## config.mk

```make
export PLATFORM = ihp-sg13g2
export DESIGN_NAME = xorexec_arb
export DESIGN_NICKNAME = d
export VERILOG_FILES = /design/src/rtl/xorexec_pkg.sv /design/src/rtl/xorexec_tag_fifo.sv /design/src/rtl/xorexec_arb.sv
export SDC_FILE = /design/constraint.sdc
export NUM_CORES = 1
export LEC_CHECK = 0
export ABC_AREA = 1
export CAP_MARGIN = 20
export CORE_MARGIN = 20
export CORE_UTILIZATION = 50
export CTS_CLUSTER_SIZE = 7
export DETAILED_ROUTE_END_ITERATION = 8
export DONT_BUFFER_PORTS = 1
export GPL_TIMING_DRIVEN = 0
export PLACE_DENSITY = 0.66
export SETUP_SLACK_MARGIN = 0.02
export SYNTH_ARGS = -nofsm -noshare
export SYNTH_HDL_FRONTEND = slang
export SYNTH_HIERARCHICAL = 1
export SYNTH_SLANG_ARGS = --single-unit
```

## constraint.sdc

```tcl
create_clock -name clk -period 2.62 [get_ports clk]
set_input_delay 0.524 -clock clk [delete_from_list [all_inputs] [get_ports clk]]
set_output_delay 0.524 -clock clk [all_outputs]
set_load 0.05 [all_outputs]
```

## src/rtl/xorexec_pkg.sv

```systemverilog
// Shared types and helpers for the xorexec packet arbiter.
// Holds the arbiter FSM encoding, the default byte width and the tag-width helper.
package xorexec_pkg;

  typedef enum logic [1:0] {IDLE, HDR, BODY} arb_state_t;

  localparam int DWIDTH_DEF = 8;

  // Index width for n entries; never below one bit so single-entry users still get a port.
  function automatic int tag_w(input int n);
    return (n > 1) ? $clog2(n) : 1;
  endfunction

endpackage

```

## src/rtl/xorexec_tag_fifo.sv

```systemverilog
// Requester-ID tag FIFO: DEPTH entries (power of 2, >= 2), head visible combinationally.
// Zero-latency head; a push while full is accepted only when paired with a pop.
module xorexec_tag_fifo
  import xorexec_pkg::*;
#(
  parameter int DEPTH = 4,
  parameter int W     = 2
) (
  input  logic         clk,
  input  logic         rst,
  input  logic         push,
  input  logic [W-1:0] din,
  input  logic         pop,
  output logic         full,
  output logic         empty,
  output logic [W-1:0] head
);

  localparam int AW = tag_w(DEPTH);

  logic [W-1:0]  mem [DEPTH];
  logic [AW-1:0] wr_ptr;
  logic [AW-1:0] rd_ptr;
  logic [AW:0]   count;
  logic          do_push;
  logic          do_pop;

  assign full    = (count == (AW+1)'(DEPTH));
  assign empty   = (count == '0);
  assign head    = mem[rd_ptr];
  assign do_pop  = pop && !empty;
  assign do_push = push && (!full || do_pop);

  always_ff @(posedge clk) begin
    if (do_push) mem[wr_ptr] <= din;
  end

  always_ff @(posedge clk) begin
    if (rst) begin
      wr_ptr <= '0;
      rd_ptr <= '0;
      count  <= '0;
    end else begin
      if (do_push) wr_ptr <= wr_ptr + 1'b1;
      if (do_pop)  rd_ptr <= rd_ptr + 1'b1;
      case ({do_push, do_pop})
        2'b10:   count <= count + 1'b1;
        2'b01:   count <= count - 1'b1;
        default: count <= count;
      endcase
    end
  end

endmodule

```

## src/rtl/xorexec_arb.sv

```systemverilog
// Packet-level round-robin arbiter sharing one xorexec engine among NREQ byte FIFOs.
// One-cycle grant, then zero-latency pass-through; results steered back by a tag FIFO.
module xorexec_arb
  import xorexec_pkg::*;
#(
  parameter int NREQ     = 4,
  parameter int DWIDTH   = DWIDTH_DEF,
  parameter int TAGDEPTH = 4
) (
  input  logic                     clk,
  input  logic                     rst,
  input  logic [NREQ-1:0]          req_rdy,
  input  logic [NREQ*DWIDTH-1:0]   req_data,
  output logic [NREQ-1:0]          req_pop,
  output logic                     eng_rdy,
  output logic [DWIDTH-1:0]        eng_data,
  input  logic                     eng_pop,
  input  logic                     eng_push,
  input  logic [DWIDTH-1:0]        eng_odata,
  output logic                     eng_not_full,
  input  logic [NREQ-1:0]          res_not_full,
  output logic [NREQ-1:0]          res_push,
  output logic [DWIDTH-1:0]        res_data,
  output logic [$clog2(NREQ)-1:0]  gnt_id,
  output logic                     busy,
  output logic                     err
);

  localparam int TW = tag_w(NREQ);

  arb_state_t        state;
  arb_state_t        state_nxt;
  logic [TW-1:0]     last;
  logic [DWIDTH-1:0] remaining;
  logic [DWIDTH-1:0] gnt_byte;
  logic [TW-1:0]     head;
  logic              tag_full;
  logic              tag_empty;
  logic              grant;
  logic              pop_ok;
  logic              push_ok;
  logic              tag_push;

  // First ready requester strictly after lst, wrapping; lst itself comes last.
  function automatic logic [TW-1:0] rr_pick(input logic [NREQ-1:0] rdy,
                                            input logic [TW-1:0]   lst);
    logic [TW-1:0] pick;
    logic          found;
    int            idx;
    pick  = lst;
    found = 1'b0;
    for (int i = 1; i <= NREQ; i++) begin
      idx = (int'(lst) + i) % NREQ;
      if (!found && rdy[idx]) begin
        pick  = TW'(idx);
        found = 1'b1;
      end
    end
    return pick;
  endfunction

  assign gnt_byte = req_data[int'(gnt_id)*DWIDTH +: DWIDTH];
  assign busy     = (state != IDLE);
  assign res_data = eng_odata;

  always_comb begin
    state_nxt = state;
    grant     = 1'b0;
    eng_rdy   = 1'b0;
    eng_data  = req_data[DWIDTH-1:0];
    pop_ok    = 1'b0;
    tag_push  = 1'b0;
    case (state)
      IDLE: begin
        if ((|req_rdy) && !tag_full) begin
          grant     = 1'b1;
          state_nxt = HDR;
        end
      end
      HDR: begin
        eng_rdy  = req_rdy[gnt_id];
        eng_data = gnt_byte;
        pop_ok   = eng_pop && eng_rdy;
        if (pop_ok) begin
          tag_push  = 1'b1;
          state_nxt = (gnt_byte == '0) ? IDLE : BODY;
        end
      end
      BODY: begin
        eng_rdy  = req_rdy[gnt_id];
        eng_data = gnt_byte;
        pop_ok   = eng_pop && eng_rdy;
        if (pop_ok && remaining == DWIDTH'(1)) state_nxt = IDLE;
      end
      default: state_nxt = IDLE;
    endcase
  end

  // Result side is steered purely by the oldest outstanding tag.
  assign eng_not_full = !tag_empty && res_not_full[head];
  assign push_ok      = eng_push && eng_not_full;

  always_comb begin
    req_pop  = '0;
    res_push = '0;
    if (pop_ok && !rst)  req_pop[gnt_id] = 1'b1;
    if (push_ok && !rst) res_push[head]  = 1'b1;
  end

  always_ff @(posedge clk) begin
    if (rst) begin
      state     <= IDLE;
      gnt_id    <= '0;
      last      <= TW'(NREQ-1);
      remaining <= '0;
      err       <= 1'b0;
    end else begin
      state <= state_nxt;
      if (grant) gnt_id <= rr_pick(req_rdy, last);
      if (tag_push) begin
        remaining <= gnt_byte;
        last      <= gnt_id;
      end else if (state == BODY && pop_ok) begin
        remaining <= remaining - 1'b1;
      end
      err <= err | (eng_pop && !eng_rdy) | (eng_push && !eng_not_full);
    end
  end

  xorexec_tag_fifo #(
    .DEPTH (TAGDEPTH),
    .W     (TW)
  ) u_tag_fifo (
    .clk   (clk),
    .rst   (rst),
    .push  (tag_push),
    .din   (gnt_id),
    .pop   (push_ok),
    .full  (tag_full),
    .empty (tag_empty),
    .head  (head)
  );

endmodule

```

* After elaboration in Yosys (flattened, before gate mapping)
Memory sizes are Yosys's and may differ from the RTL's. A register that Yosys moved wholly into a read port is not among the register bits. Index checks and enable logic that the tools add are counted.
Word-level totals: logic and storage cells 135, flip-flop bits (word level) 22, RAM bits 8, output and inout bits 30, input bits 52, memories 1
Memory list:
- u_tag_fifo.mem | depth 4, width 2, rd ports 1, clocked after Yosys merged registers in 1, wr ports 1, RTL line xorexec_tag_fifo.sv:21 | logic [W-1:0] mem [DEPTH];
Operators by class: add/subtract/negate cells 9, $lt $le $gt $ge 8, shifts and indexed selects 1, mux-type cells 54, bitwise gates (word level) 6, equality and inequality tests 9, reductions and logical operators 39
Operator list (count):
- 32-bit by 6-bit indexed part select with 8-bit output | 1
- 1-bit two-way mux | 29
- 8-bit two-way mux | 3
- 2-bit two-way mux | 10
- 1-bit logical AND | 17
- 3-bit by 4-bit < comparator with 1-bit output, second input constant | 4
- 1-bit binary-select mux with 2-bit select | 6
- 2-bit OR reduction | 5
- 2-bit by 1-bit adder with 2-bit output, second input constant | 4
- 8-bit by 1-bit == test with 1-bit output, second input constant | 1
- 1-bit logical NOT | 8
- 8-bit logical NOT | 1
- 4-bit two-way mux | 2
- 8-bit by 1-bit subtractor with 8-bit output, second input constant | 1
- 2-bit by 3-bit < comparator with 1-bit output, second input constant | 2
- 2-bit inequality test, second input constant | 3
- 2-bit case mux with 3 select lines | 1
- 3-bit case mux with 2 select lines | 1
- 2-bit nonzero test | 3
- 2-bit adder, second input constant | 2
- 1-bit bitwise AND, first input constant | 4
- 1-bit demux with 2-bit select | 2
- 2-bit by 1-bit == test with 1-bit output, second input constant | 2
- 2-bit == test, second input constant | 2
- other kinds (10) | 12

* Depth between registers and ports, before layout
Gate-level depths: netlist (run 1).
depth in word-level cells 22, depth in mapped cells 16, mapped depth without buffers 14

* Modules after synthesis
Netlist (run 1), hierarchy kept.
Modules (own cells, without submodules):
- xorexec_arb | area each 3106.3 um2, cells an instance 297, times used 1, seq. area each 734.8 um2
- xorexec_tag_fifo | area each 1513.1 um2, cells an instance 99, times used 1, seq. area each 832.8 um2

* Least setup slack after synthesis (run 1)
OpenSTA, ideal clock, no wires.
path kind in2out, start input port res_not_full[3], end output port res_push[0], required time 2096 ps, stages on the path 5, arrival time 1596 ps, path buffers 0, slack 500 ps, cells stage by stage nand3_1 and4_1 nor3_1 nand2_1 nor3_1
Between the ends: longest elaborated chain between the ends 6
RTL lines:
- start, declared | RTL line xorexec_arb.sv:21 | input logic [NREQ-1:0] res_not_full,
- 1-bit binary-select mux with 2-bit select | RTL line xorexec_arb.sv:100 | assign eng_not_full = !tag_empty && res_not_full[head];
- 1-bit two-way mux (not written as such) | RTL line xorexec_arb.sv:100
- 1-bit logical AND | RTL line xorexec_arb.sv:100
- 1-bit logical AND | RTL line xorexec_arb.sv:101 | assign push_ok = eng_push && eng_not_full;
- net push_ok | RTL line xorexec_arb.sv:41 | logic push_ok;
- 1-bit logical AND | RTL line xorexec_arb.sv:107 | if (push_ok && !rst) res_push[head] = 1'b1;
- 4-bit two-way mux | RTL line xorexec_arb.sv:107
- end, declared | RTL line xorexec_arb.sv:22 | output logic [NREQ-1:0] res_push,
The timed path passes the listed nets, and every way through them passes these cells. The select of a mux whose other input is x is not followed.

* Worst setup path after layout (run 1)
start register gnt_id[1], end output port req_pop[0]
Between the ends: longest elaborated chain between the ends 6, elaborated cells between the ends (all ways) 11, classes of those cells 2 x order compare; 6 x mux; 3 x reduce/logical
RTL lines:
- start, declared | RTL line xorexec_arb.sv:24 | output logic [$clog2(NREQ)-1:0] gnt_id,
- start signal, assigned | RTL line xorexec_arb.sv:119 | if (grant) gnt_id <= rr_pick(req_rdy, last);
- parallel branches: the longest is 5 deep, another holds 2-bit by 3-bit < comparator with 1-bit output
- 4-bit two-way mux * | RTL line xorexec_arb.sv:106 | if (pop_ok && !rst) req_pop[gnt_id] = 1'b1;
- end, declared | RTL line xorexec_arb.sv:14 | output logic [NREQ-1:0] req_pop,
Every way passes the cells marked *. The select of a mux whose other input is x is not followed.

==> results of run 1 <==
## cell usage in the layout, fill, tap and decap left out, drive strengths merged
cell type  synthesis  routed
a21oi             34      34
a22oi              2       2
and4               1       1
buf               17      43
dfrbpq            32      32
inv               46      46
mux2               1       1
nand2            103     103
nand2b             4       4
nand3             43      43
nand4              1       1
nor2              57      57
nor2b              9       9
nor3              15      15
nor4               1       1
o21ai             20      20
tiehi              2      32
xnor2              7       7
xor2               1       1
## how the worst min path moves through the flow
stage | from | to | slack, ns | cells after the start
after global routing | u_tag_fifo/mem[1][1]$_DFFE_PP_ | u_tag_fifo/mem[1][1]$_DFFE_PP_ | 0.30 | 2
after CTS | u_tag_fifo/mem[0][1]$_DFFE_PP_ | u_tag_fifo/mem[0][1]$_DFFE_PP_ | 0.29 | 2
after detailed placement | u_tag_fifo/mem[0][1]$_DFFE_PP_ | u_tag_fifo/mem[0][1]$_DFFE_PP_ | 0.28 | 2
final | u_tag_fifo/mem[0][1]$_DFFE_PP_ | u_tag_fifo/mem[0][1]$_DFFE_PP_ | 0.29 | 2
after floorplan | u_tag_fifo/mem[0][0]$_DFFE_PP_ | u_tag_fifo/mem[0][0]$_DFFE_PP_ | 0.27 | 2
after global placement | u_tag_fifo/mem[1][0]$_DFFE_PP_ | u_tag_fifo/mem[1][0]$_DFFE_PP_ | 0.28 | 2
## final cells by class
class | instances | area (µm²) | area share [%]
inverter | 46 | 268.5 | 5.168
buffer | 17 | 210.5 | 4.050
tie | 32 | 232.2 | 4.469
clock buffer | 9 | 130.6 | 2.514
multi-input combinational | 299 | 2613 | 50.28
sequential | 32 | 1571 | 30.24
timing repair buffer | 17 | 170.6 | 3.282
## worst max-delay path, cell delays in order (launching register included)
cell and delay (ns):
dfrbpq_2 0.27, buf_8 0.11, buf_2 0.11, nor2_2 0.09, buf_8 0.10, nand2_2 0.04, nand2_2 0.03, nor2_2 0.04
nor2b_2 0.06, buf_8 0.08, buf_4 0.10, nand2_2 0.07, inv_4 0.04, buf_8 0.07, buf_4 0.11, nand2_2 0.08
buf_4 0.11, nor2b_2 0.20
## through the flow
stage | total power, W | cells | utilization [%] | cell area [µm²] | setup slack, ns
floorplan | 0.001706 | 426 | - | 4837 | 0.4999
global placement | 0.001880 | 426 | 55.82 | 4837 | 0.3017
detailed placement | 0.001921 | 440 | 56.99 | 4939 | -0.2843
CTS | 0.002196 | 451 | 59.15 | 5126 | -0.05028
global route | 0.002356 | 452 | 59.97 | 5196 | 0.02233
finish | 0.002215 | 452 | 59.97 | 5196 | 0.1510
## metal layers
layer | global-route usage [%] | up-vias | share of wire (%)
Metal1 | - | 1365 | -
Metal5 | 0 | - | 0
Metal3 | 13.28 | 24 | 49
Metal2 | 17.86 | 1109 | 51
Metal4 | 0 | 0 | 0.51
## cells by family (layout without fill, tap and decap cells)
logic type	count (synthesis)	after routing	share of synthesized area (%)
AND/OR/NAND/NOR	234	234	41.36
buffers and inverters	63	89	10.29
AO/OA/AOI/OAI	56	56	11.19
flip-flops	32	32	33.94
XOR/XNOR	8	8	2.514
other	2	32	0.3142
multiplexers	1	1	0.3928
## registers in the layout, indices dropped and copies added (netlist names), named ones only
register	flops
state	2
u_tag_fifo/wr_ptr	2
gnt_id	2
last	2
remaining	8
u_tag_fifo/count	3
u_tag_fifo/rd_ptr	2
err	1
u_tag_fifo/mem	8
## report_power, final
| part | internal (W) | total (W) | switching [W] |
|---|---|---|---|
| logic | 0.000364 | 0.00112 | 0.000752 |
| registers | 0.000781 | 0.000854 | 0.0000721 |
| clock network | 0.000126 | 0.000246 | 0.000120 |
| total | 0.00127 | 0.00222 | 0.000944 |
## repair_timing
action / in CTS / in global routing
pin swaps: 2 / 3
setup buffers: 2 / 1
resized for setup: 12 / 11
endpoints found under the setup margin: 8 / 8
==> impl_metrics.toml, run 1 <==
[synthesis]
ys_seq_elements = 32
synth_commonest_cells = "nand2_1, nor2_1, nand3_1"
yosys_warnings = 4
yosysUniqueCellTypes = 28
synth_area_leader_cell = "dfrbpq_1"
synth.avg_cell_area_um2 = 11.67
synth_area_leaders = "dfrbpq_1, nand2_1, nand3_1"
synth_top_area_share_pct = 33.94
synth_flop_cell = "dfrbpq_1"
yosysMostFrequentCell = "nand2_1"
synth_area_um2 = 4619
synth_cells = 396
ys_seq_area_share_pct = 33.94

[route]
drtIter0Drc = 122
vias_per_cell = 5.527
wl_per_cell_um = 22.04
drc = 0
wl_metal3_mm = 4.836
drtPass1Iterations = 4
vias = 2498
detail-route-antenna-nets = 0
dr_wl_metal4_um = 51
finalWirelength_mm = 9.964
wl_metal2_mm = 5.076

[clocking]
clk_path_buf_depth = 2
cts_tree = "built"
cts-buffers-inserted = 9
htreeDepth = 3
cts.sinks = 32
cts_hold_buf = 0
clkTransAtPathRegs_ns = 0.04
clk_latency_ns = 0.22
cts_root_buf = "buf_4"

[finish]
drive_gt1_share_pct = 12.17
fill_cells = 514
antenna_cells = 0
final_nets = 506
syn_to_final_growth_pct = 12.49

[setup_path]
r2r_cells = 21
cp-end-kind = "output port"
worst-setup-path-type = "reg -> out"
crit_path_max_fanout = 8
crit_end = "req_pop[0]"
r2r-end = "u_tag_fifo/count[2]$_SDFFE_PP0P_"
r2r_setup_slack_ns = 0.43
r2r-start = "gnt_id[1]$_SDFFE_PP0P_"
critPathLaunchType = "flop"
startpoint = "gnt_id[1]$_SDFFE_PP0P_"
arrival_ns = 1.94
required_ns = 2.10

[floorplanning]
io_pins = 82
dieWidth_um = 136.1
die_h_um = 136.1
die-area_um2 = 18530
nWellTaps = 0
core_area_um2 = 8666
rows = 24
start_util_pct = 53.31

[pwr]
p_per_area_nw_per_um2 = 426.3
ir_worst_vdd_v = 0.007054
p_leak_nw = 234.3

[grt]
grt_use_total_pct = 7.660
grt_pass1_vias = 2489
grt.overflow.total = 0
antenna_found_initial = 0
grt_pass1_wl_mm = 15.49
grt_max_degree = 13

[placed_design]
dp_hpwl_mm = 8.298
place.gp.congestion = 0.5961
io_buffers = 0

[job]
cap_violations = 0

[timing]
fin_crit_ns = 2.469
rsz0062_at_grt = "no"
setup_viol = 0
worstMarginPinSlew_ns = 0.5229
skew_ns = 0.005379
post-route-period-util_pct = 94.24
max_freq_mhz = 405.0
slew_headroom_pct = 79.14
hold_slack_ns = 0.2935
finalHoldViolCount = 0
finalSetupTns_ns = 0
drv_slew = 0
drv_fanout = 0

[status]
status = "complete, no violations"

[min_path]
hold_class = "reg -> reg"
(Power assumes the default switching activity.)
==> run 2: changes to the inputs <==
--- a/config.mk
+++ b/config.mk
@@ -6,14 +6,15 @@
 export NUM_CORES = 1
 export LEC_CHECK = 0
 export ABC_AREA = 1
+export BUFFER_PORTS_ARGS = -buffer_cell sg13g2_buf_2
 export CAP_MARGIN = 20
 export CORE_MARGIN = 20
 export CORE_UTILIZATION = 50
 export CTS_CLUSTER_SIZE = 7
 export DETAILED_ROUTE_END_ITERATION = 8
-export DONT_BUFFER_PORTS = 1
+export GPL_ROUTABILITY_DRIVEN = 0
 export GPL_TIMING_DRIVEN = 0
-export PLACE_DENSITY = 0.66
+export PLACE_DENSITY = 0.77
 export SETUP_SLACK_MARGIN = 0.02
 export SYNTH_ARGS = -nofsm -noshare
 export SYNTH_HDL_FRONTEND = slang
==> constraint.sdc (replaced) <==
create_clock -name clk -period 2.8 [get_ports clk]
set_input_delay 0.56 -clock clk [delete_from_list [all_inputs] [get_ports clk]]
set_output_delay 0.56 -clock clk [all_outputs]
set_load 0.05 [all_outputs]
==> run 2 against run 1 <==
Effect of this change:
- flip-flop and latch count unchanged
- via count increased by 11%
- global-route usage increased by 0.52 points
- sequential share of layout area decreased by 3.0 points
- clock power decreased by 8.5%
- combinational power about the same
- routed wire length increased by 8.7%
- count of clock-buffer cells in the layout unchanged
- critical path type unchanged
- critical endpoint is now req_pop[3]
- highest routed layer unchanged
==> impl_metrics.toml, run 2 (same netlist as run 1, synthesis figures left out) <==
[setup_path]
startpoint = "gnt_id[0]$_SDFFE_PP0P_"
critPathBufInv = 9
critPathLaunchType = "flop"
cp_top_family = "buffers and inverters"
r2r-start = "gnt_id[0]$_SDFFE_PP0P_"
crit_cells = 17
arrival_ns = 2.03
worst-setup-path-type = "reg -> out"
slowest_delay_ns = 0.23
r2r_setup_slack_ns = 0.49
required_ns = 2.24
cp_slowest_cell = "dfrbpq_1"
crit_end = "req_pop[3]"
cp-end-kind = "output port"
r2r_cells = 21
crit_path_max_fanout = 8
r2r-end = "u_tag_fifo/count[2]$_SDFFE_PP0P_"
path_cells = "buf_16 -> buf_1 -> nor2_2 -> buf_2 -> nand2_2 -> nand2_2 -> nor2_2 -> nor2b_2 -> buf_8 -> buf_2 -> nand2_2 -> inv_4 -> buf_8 -> buf_2 -> nand2_2 -> nor3_2 -> buf_2"

[pwr]
p_clk_share_pct = 10.5
switching_power_w = 0.0009082
p_seq_share_pct = 36.1
p_leak_nw = 201.6
ir_worst_vdd_v = 0.007363
p_per_area_nw_per_um2 = 372.1
netSwitchingFraction_pct = 42.38
p_int_w = 0.001234
pwr-share-comb_pct = 53.4

[timing]
setup_viol = 0
post-route-period-util_pct = 92.56
rsz0062_at_grt = "no"
max_freq_mhz = 385.9
skew_ns = 0.005010
drv_fanout = 0
finalHoldViolCount = 0
slew_headroom_pct = 86.89
finalSetupTns_ns = 0
worstMarginPinSlew_ns = 0.3287
fin_ws_ns = 0.2084
fin_crit_ns = 2.592
drv_slew = 0

[finish]
final_cell_mix = "nand2_1, buf_2, nor2_1"
finalInstanceArea_um2 = 5759
final_nets = 579
drive_gt1_share_pct = 21.33
reg_top3 = "remaining x8, u_tag_fifo/mem x8, u_tag_fifo/count x3"
final_common_cell = "nand2_1"
antenna_cells = 0
syn_to_final_growth_pct = 24.67

[clocking]
clkTransAtPathRegs_ns = 0.04
cts_tree = "built"
cts_root_buf = "buf_4"
clk_latency_ns = 0.22
clk_path_buf_depth = 2
cts-buffers-inserted = 9
htreeDepth = 3
cts_hold_buf = 0
cts.sinks = 32

[job]
cap_violations = 0

[floorplanning]
start_util_pct = 53.31
io_pins = 82
core_area_um2 = 8666
dieWidth_um = 136.1
nWellTaps = 0
rows = 24
die-area_um2 = 18530
die_h_um = 136.1

[route]
vias = 2776
drtPass1Iterations = 4
drc = 0
detail-route-antenna-nets = 0
drtIter0Drc = 163
vias_per_cell = 5.288
finalWirelength_mm = 10.83
wl_per_cell_um = 20.63

[grt]
grt.overflow.total = 0
grt_max_degree = 9
grt_pass1_vias = 2721
antenna_found_initial = 0
grt_pass1_wl_mm = 16.60
grt_use_total_pct = 8.176

[placed_design]
io_buffers = 73
dpl_cell_area_um2 = 5616
post-place-ws_ns = 0.1852
dp_hpwl_mm = 9.073

[status]
status = "complete, no violations"

[min_path]
hold_class = "reg -> reg"
==> run 2: changes by cell type in the layout (fill, tap and decap cells not counted), moves of 3 or more <==
| cell | before | now |
|---|---|---|
| buf_1 | 24 | 27 |
| buf_2 | 1 | 76 |
| buf_4 | 13 | 9 |
| nor2b_1 | 4 | 7 |
| nor2b_2 | 5 | 2 |
| nor3_1 | 9 | 14 |
| nor3_2 | 6 | 1 |
==> run 2: worst min-delay path by stage <==
stage,start,end,slack [ns],cells after the start
2_1_floorplan,u_tag_fifo/mem[0][0]$_DFFE_PP_,u_tag_fifo/mem[0][0]$_DFFE_PP_,0.27,2
3_3_place_gp,u_tag_fifo/mem[1][1]$_DFFE_PP_,u_tag_fifo/mem[1][1]$_DFFE_PP_,0.28,2
3_5_place_dp,u_tag_fifo/mem[3][0]$_DFFE_PP_,u_tag_fifo/mem[3][0]$_DFFE_PP_,0.29,2
4_1_cts,u_tag_fifo/mem[3][0]$_DFFE_PP_,u_tag_fifo/mem[3][0]$_DFFE_PP_,0.30,2
5_1_grt,u_tag_fifo/mem[0][0]$_DFFE_PP_,u_tag_fifo/mem[0][0]$_DFFE_PP_,0.31,2
6_report,u_tag_fifo/mem[0][0]$_DFFE_PP_,u_tag_fifo/mem[0][0]$_DFFE_PP_,0.30,2
==> run 2: power by group through the flow <==
stage / Clock (W) / Combinational [W] / Sequential (W)
floorplan: 0 / 0.000807 / 0.000790
global placement: 0 / 0.00107 / 0.000780
detailed placement: 0 / 0.00113 / 0.000782
CTS: 0.000231 / 0.00113 / 0.000775
global route: 0.000250 / 0.00124 / 0.000782
finish: 0.000225 / 0.00114 / 0.000774
==> run 2: layout make-up <==
class,instances,area (µm²)
tie,32,232.2
multi-input combinational,299,2562
timing repair buffer,90,791.1
fill,507,2907
inverter,46,264.9
clock buffer,9,130.6
buffer,17,210.5
sequential,32,1568
==> run 2: worst register-to-register path: stages, from the launching register on <==
cell,delay [ns]
dfrbpq_1,0.25
buf_16,0.10
buf_1,0.15
nor2_2,0.10
buf_2,0.14
nand2_2,0.04
nand2_2,0.04
nor2_2,0.09
nor2b_2,0.05
buf_8,0.07
buf_2,0.11
nand2_2,0.05
buf_1,0.18
inv_4,0.06
buf_1,0.17
inv_1,0.08
nand3_1,0.18
nand2_1,0.07
nand2_1,0.08
nand3_1,0.06
nand2_1,0.07
nor2b_2,0.05
==> run 2: metal layers <==
layer	share of wire [%]	GRT usage, %	up-vias	wire [µm]
Metal2	52	20.13	1218	5630
Metal4	1.6	0	0	170
Metal1	-	-	1522	-
Metal5	0	0	-	0
Metal3	46	13.35	36	5031
==> run 2: metrics by stage <==
step	cells	hold slack, ns	util [%]	power [W]
after floorplan	426	0.2680	-	0.001597
after global placement	499	0.2801	63.46	0.001855
after detailed placement	515	0.2860	64.80	0.001909
after CTS	525	0.2978	66.42	0.002141
after global routing	525	0.3091	66.46	0.002271
final	525	0.2995	66.46	0.002143
==> run 2: timing repair <==
| action | CTS | global route |
|---|---|---|
| resized for setup | 1 | 2 |
| setup buffers | 1 | 0 |
| endpoints found under the setup margin | 4 | 4 |
==> run 3: changes to the inputs <==
--- a/config.mk
+++ b/config.mk
@@ -6,15 +6,15 @@
 export NUM_CORES = 1
 export LEC_CHECK = 0
 export ABC_AREA = 1
-export BUFFER_PORTS_ARGS = -buffer_cell sg13g2_buf_2
 export CAP_MARGIN = 20
 export CORE_MARGIN = 20
 export CORE_UTILIZATION = 50
 export CTS_CLUSTER_SIZE = 7
 export DETAILED_ROUTE_END_ITERATION = 8
+export DONT_BUFFER_PORTS = 1
 export GPL_ROUTABILITY_DRIVEN = 0
 export GPL_TIMING_DRIVEN = 0
-export PLACE_DENSITY = 0.77
+export PLACE_DENSITY = 0.74
 export SETUP_SLACK_MARGIN = 0.02
 export SYNTH_ARGS = -nofsm -noshare
 export SYNTH_HDL_FRONTEND = slang
==> run 3 against run 2 <==
Effect of this change:
- worst setup slack got worse by 0.14 ns
- count of clock-buffer cells in the layout unchanged
- flip-flop and latch count unchanged
- critical path depth decreased by 8
- final cell count decreased by 14%
- maximum frequency decreased by 5.0%
- die area unchanged
- sequential share of layout area increased by 3.4 points
==> impl_metrics.toml, run 3 (same netlist as run 1, synthesis figures left out) <==
[status]
status = "complete, no violations"

[pwr]
ir_worst_vdd_v = 0.003154
p_seq_share_pct = 39.1
p_leak_nw = 232.5
p_int_w = 0.001173
p_per_area_nw_per_um2 = 398.7
netSwitchingFraction_pct = 42.68
p_clk_share_pct = 10.8
pwr-share-comb_pct = 50.1
switching_power_w = 0.0008737

[finish]
final_common_cell = "nand2_1"
antenna_cells = 0
syn_to_final_growth_pct = 11.15
final_nets = 508
drive_gt1_share_pct = 10.13
reg_top3 = "remaining x8, u_tag_fifo/mem x8, u_tag_fifo/count x3"
final_cell_mix = "nand2_1, nor2_1, nand3_1"
final_cells = 454
final_core_util_pct = 59.25

[timing]
fin_crit_ns = 2.727
max_freq_mhz = 366.7
slew_headroom_pct = 71.94
skew_ns = 0.003533
rsz0062_at_grt = "yes"
worstMarginPinSlew_ns = 0.7035
post-route-period-util_pct = 97.40
drv_fanout = 0
drv_slew = 0
setup_viol = 0
hold_slack_ns = 0.2937
fin_ws_ns = 0.07274
finalHoldViolCount = 0

[grt]
grt_max_degree = 13
grt.overflow.total = 0
grt_use_total_pct = 7.514
antenna_found_initial = 0
grt_pass1_vias = 2485
grt_pass1_wl_mm = 15.24

[route]
vias_per_cell = 5.659
detail-route-antenna-nets = 0
wl_metal2_mm = 5.111
drc = 0
vias = 2569
drtIter0Drc = 184
drtPass1Iterations = 4
dr_wl_metal4_um = 255
wl_per_cell_um = 21.94
finalWirelength_mm = 9.960
wl_metal3_mm = 4.593

[job]
cap_violations = 0

[clocking]
cts_root_buf = "buf_4"
clkTransAtPathRegs_ns = 0.04
clk_path_buf_depth = 2
cts-buffers-inserted = 9
cts_tree = "built"
cts.sinks = 32
htreeDepth = 3
clk_latency_ns = 0.22

[setup_path]
crit_cells = 9
r2r_cells = 21
cp_slowest_cell = "nor3_1"
r2r-start = "gnt_id[0]$_SDFFE_PP0P_"
arrival_ns = 2.17
slowest_delay_ns = 0.60
crit_path_max_fanout = 5
worst-setup-path-type = "reg -> out"
path_cells = "inv_1 -> nand2_1 -> a22oi_1 -> inv_1 -> nand3_1 -> and4_1 -> nor3_1 -> nand2_1 -> nor3_1"
critPathBufInv = 2
cp_top_family = "simple AND/OR/NAND/NOR gates"
cp-end-kind = "output port"
crit_end = "res_push[1]"
required_ns = 2.24
critPathLaunchType = "flop"
r2r_setup_slack_ns = 0.52
r2r-end = "u_tag_fifo/count[2]$_SDFFE_PP0P_"

[placed_design]
numPlacedInstances = 440
dp_hpwl_mm = 8.289
post-place-ws_ns = -0.1571
io_buffers = 0

[floorplanning]
die-area_um2 = 18530
io_pins = 82
rows = 24
die_h_um = 136.1
core_area_um2 = 8666
nWellTaps = 0
start_util_pct = 53.31
dieWidth_um = 136.1

[min_path]
whs_path_depth = 2
hold_class = "reg -> reg"
## run 3: worst min path at each step
stage / endpoint / slack, ns / start
2_1_floorplan: u_tag_fifo/mem[0][0]$_DFFE_PP_ / 0.27 / u_tag_fifo/mem[0][0]$_DFFE_PP_
3_3_place_gp: u_tag_fifo/mem[3][1]$_DFFE_PP_ / 0.28 / u_tag_fifo/mem[3][1]$_DFFE_PP_
3_5_place_dp: u_tag_fifo/mem[1][1]$_DFFE_PP_ / 0.28 / u_tag_fifo/mem[1][1]$_DFFE_PP_
4_1_cts: u_tag_fifo/mem[1][1]$_DFFE_PP_ / 0.29 / u_tag_fifo/mem[1][1]$_DFFE_PP_
5_1_grt: u_tag_fifo/mem[0][0]$_DFFE_PP_ / 0.32 / u_tag_fifo/mem[0][0]$_DFFE_PP_
6_report: u_tag_fifo/mem[3][1]$_DFFE_PP_ / 0.29 / u_tag_fifo/mem[3][1]$_DFFE_PP_
## run 3: metrics by stage
stage	cell area (µm²)	setup TNS, ns	power (W)
2_1_floorplan	4837	0	0.001597
3_3_place_gp	4837	0	0.001747
3_5_place_dp	4939	-0.4744	0.001797
4_1_cts	5104	0	0.002035
5_1_grt	5135	-0.4774	0.002179
6_report	5135	0	0.002047
## run 3: worst reg2reg max path, stage by stage, from the launching register on
cell,delay [ns]
dfrbpq_2,0.30
buf_16,0.12
buf_1,0.16
nor2_2,0.06
buf_4,0.10
nand2_2,0.03
nand2_2,0.04
nor2_2,0.09
nor2b_2,0.05
buf_8,0.07
buf_2,0.11
nand2_2,0.05
buf_1,0.18
inv_4,0.06
buf_1,0.15
inv_1,0.07
nand3_1,0.17
nand2_1,0.08
nand2_1,0.09
nand3_1,0.06
nand2_1,0.06
nor2b_2,0.05
## run 3: per-layer routing
metal	GRT usage (%)	share of wire (%)	up-vias
Metal5	0	0	-
Metal4	0	2.6	0
Metal3	12.45	46	58
Metal2	18.27	51	1139
Metal1	-	-	1372
## run 3: timing repair
item	4_1_cts	5_1_grt
hold buffers	0	0
pin swaps	2	2
gates resized for setup	8	3
setup endpoints to repair	4	8
setup buffers	2	3
## run 3: cell type report
class / instances / area (µm²)
Fill cell: 522 / 3531
Multi-Input combinational cell: 299 / 2573
Sequential cell: 32 / 1571
Inverter: 46 / 266.7
Tie cell: 32 / 232.2
Buffer: 17 / 210.5
Timing Repair Buffer: 19 / 150.6
Clock buffer: 9 / 130.6
## run 3: power by group through the flow
stage / combinational (W) / clock [W] / sequential (W)
floorplan: 0.000807 / 0 / 0.000790
global placement: 0.000943 / 0 / 0.000805
detailed placement: 0.000992 / 0 / 0.000805
CTS: 0.00101 / 0.000229 / 0.000800
global route: 0.00112 / 0.000247 / 0.000808
finish: 0.00103 / 0.000222 / 0.000800
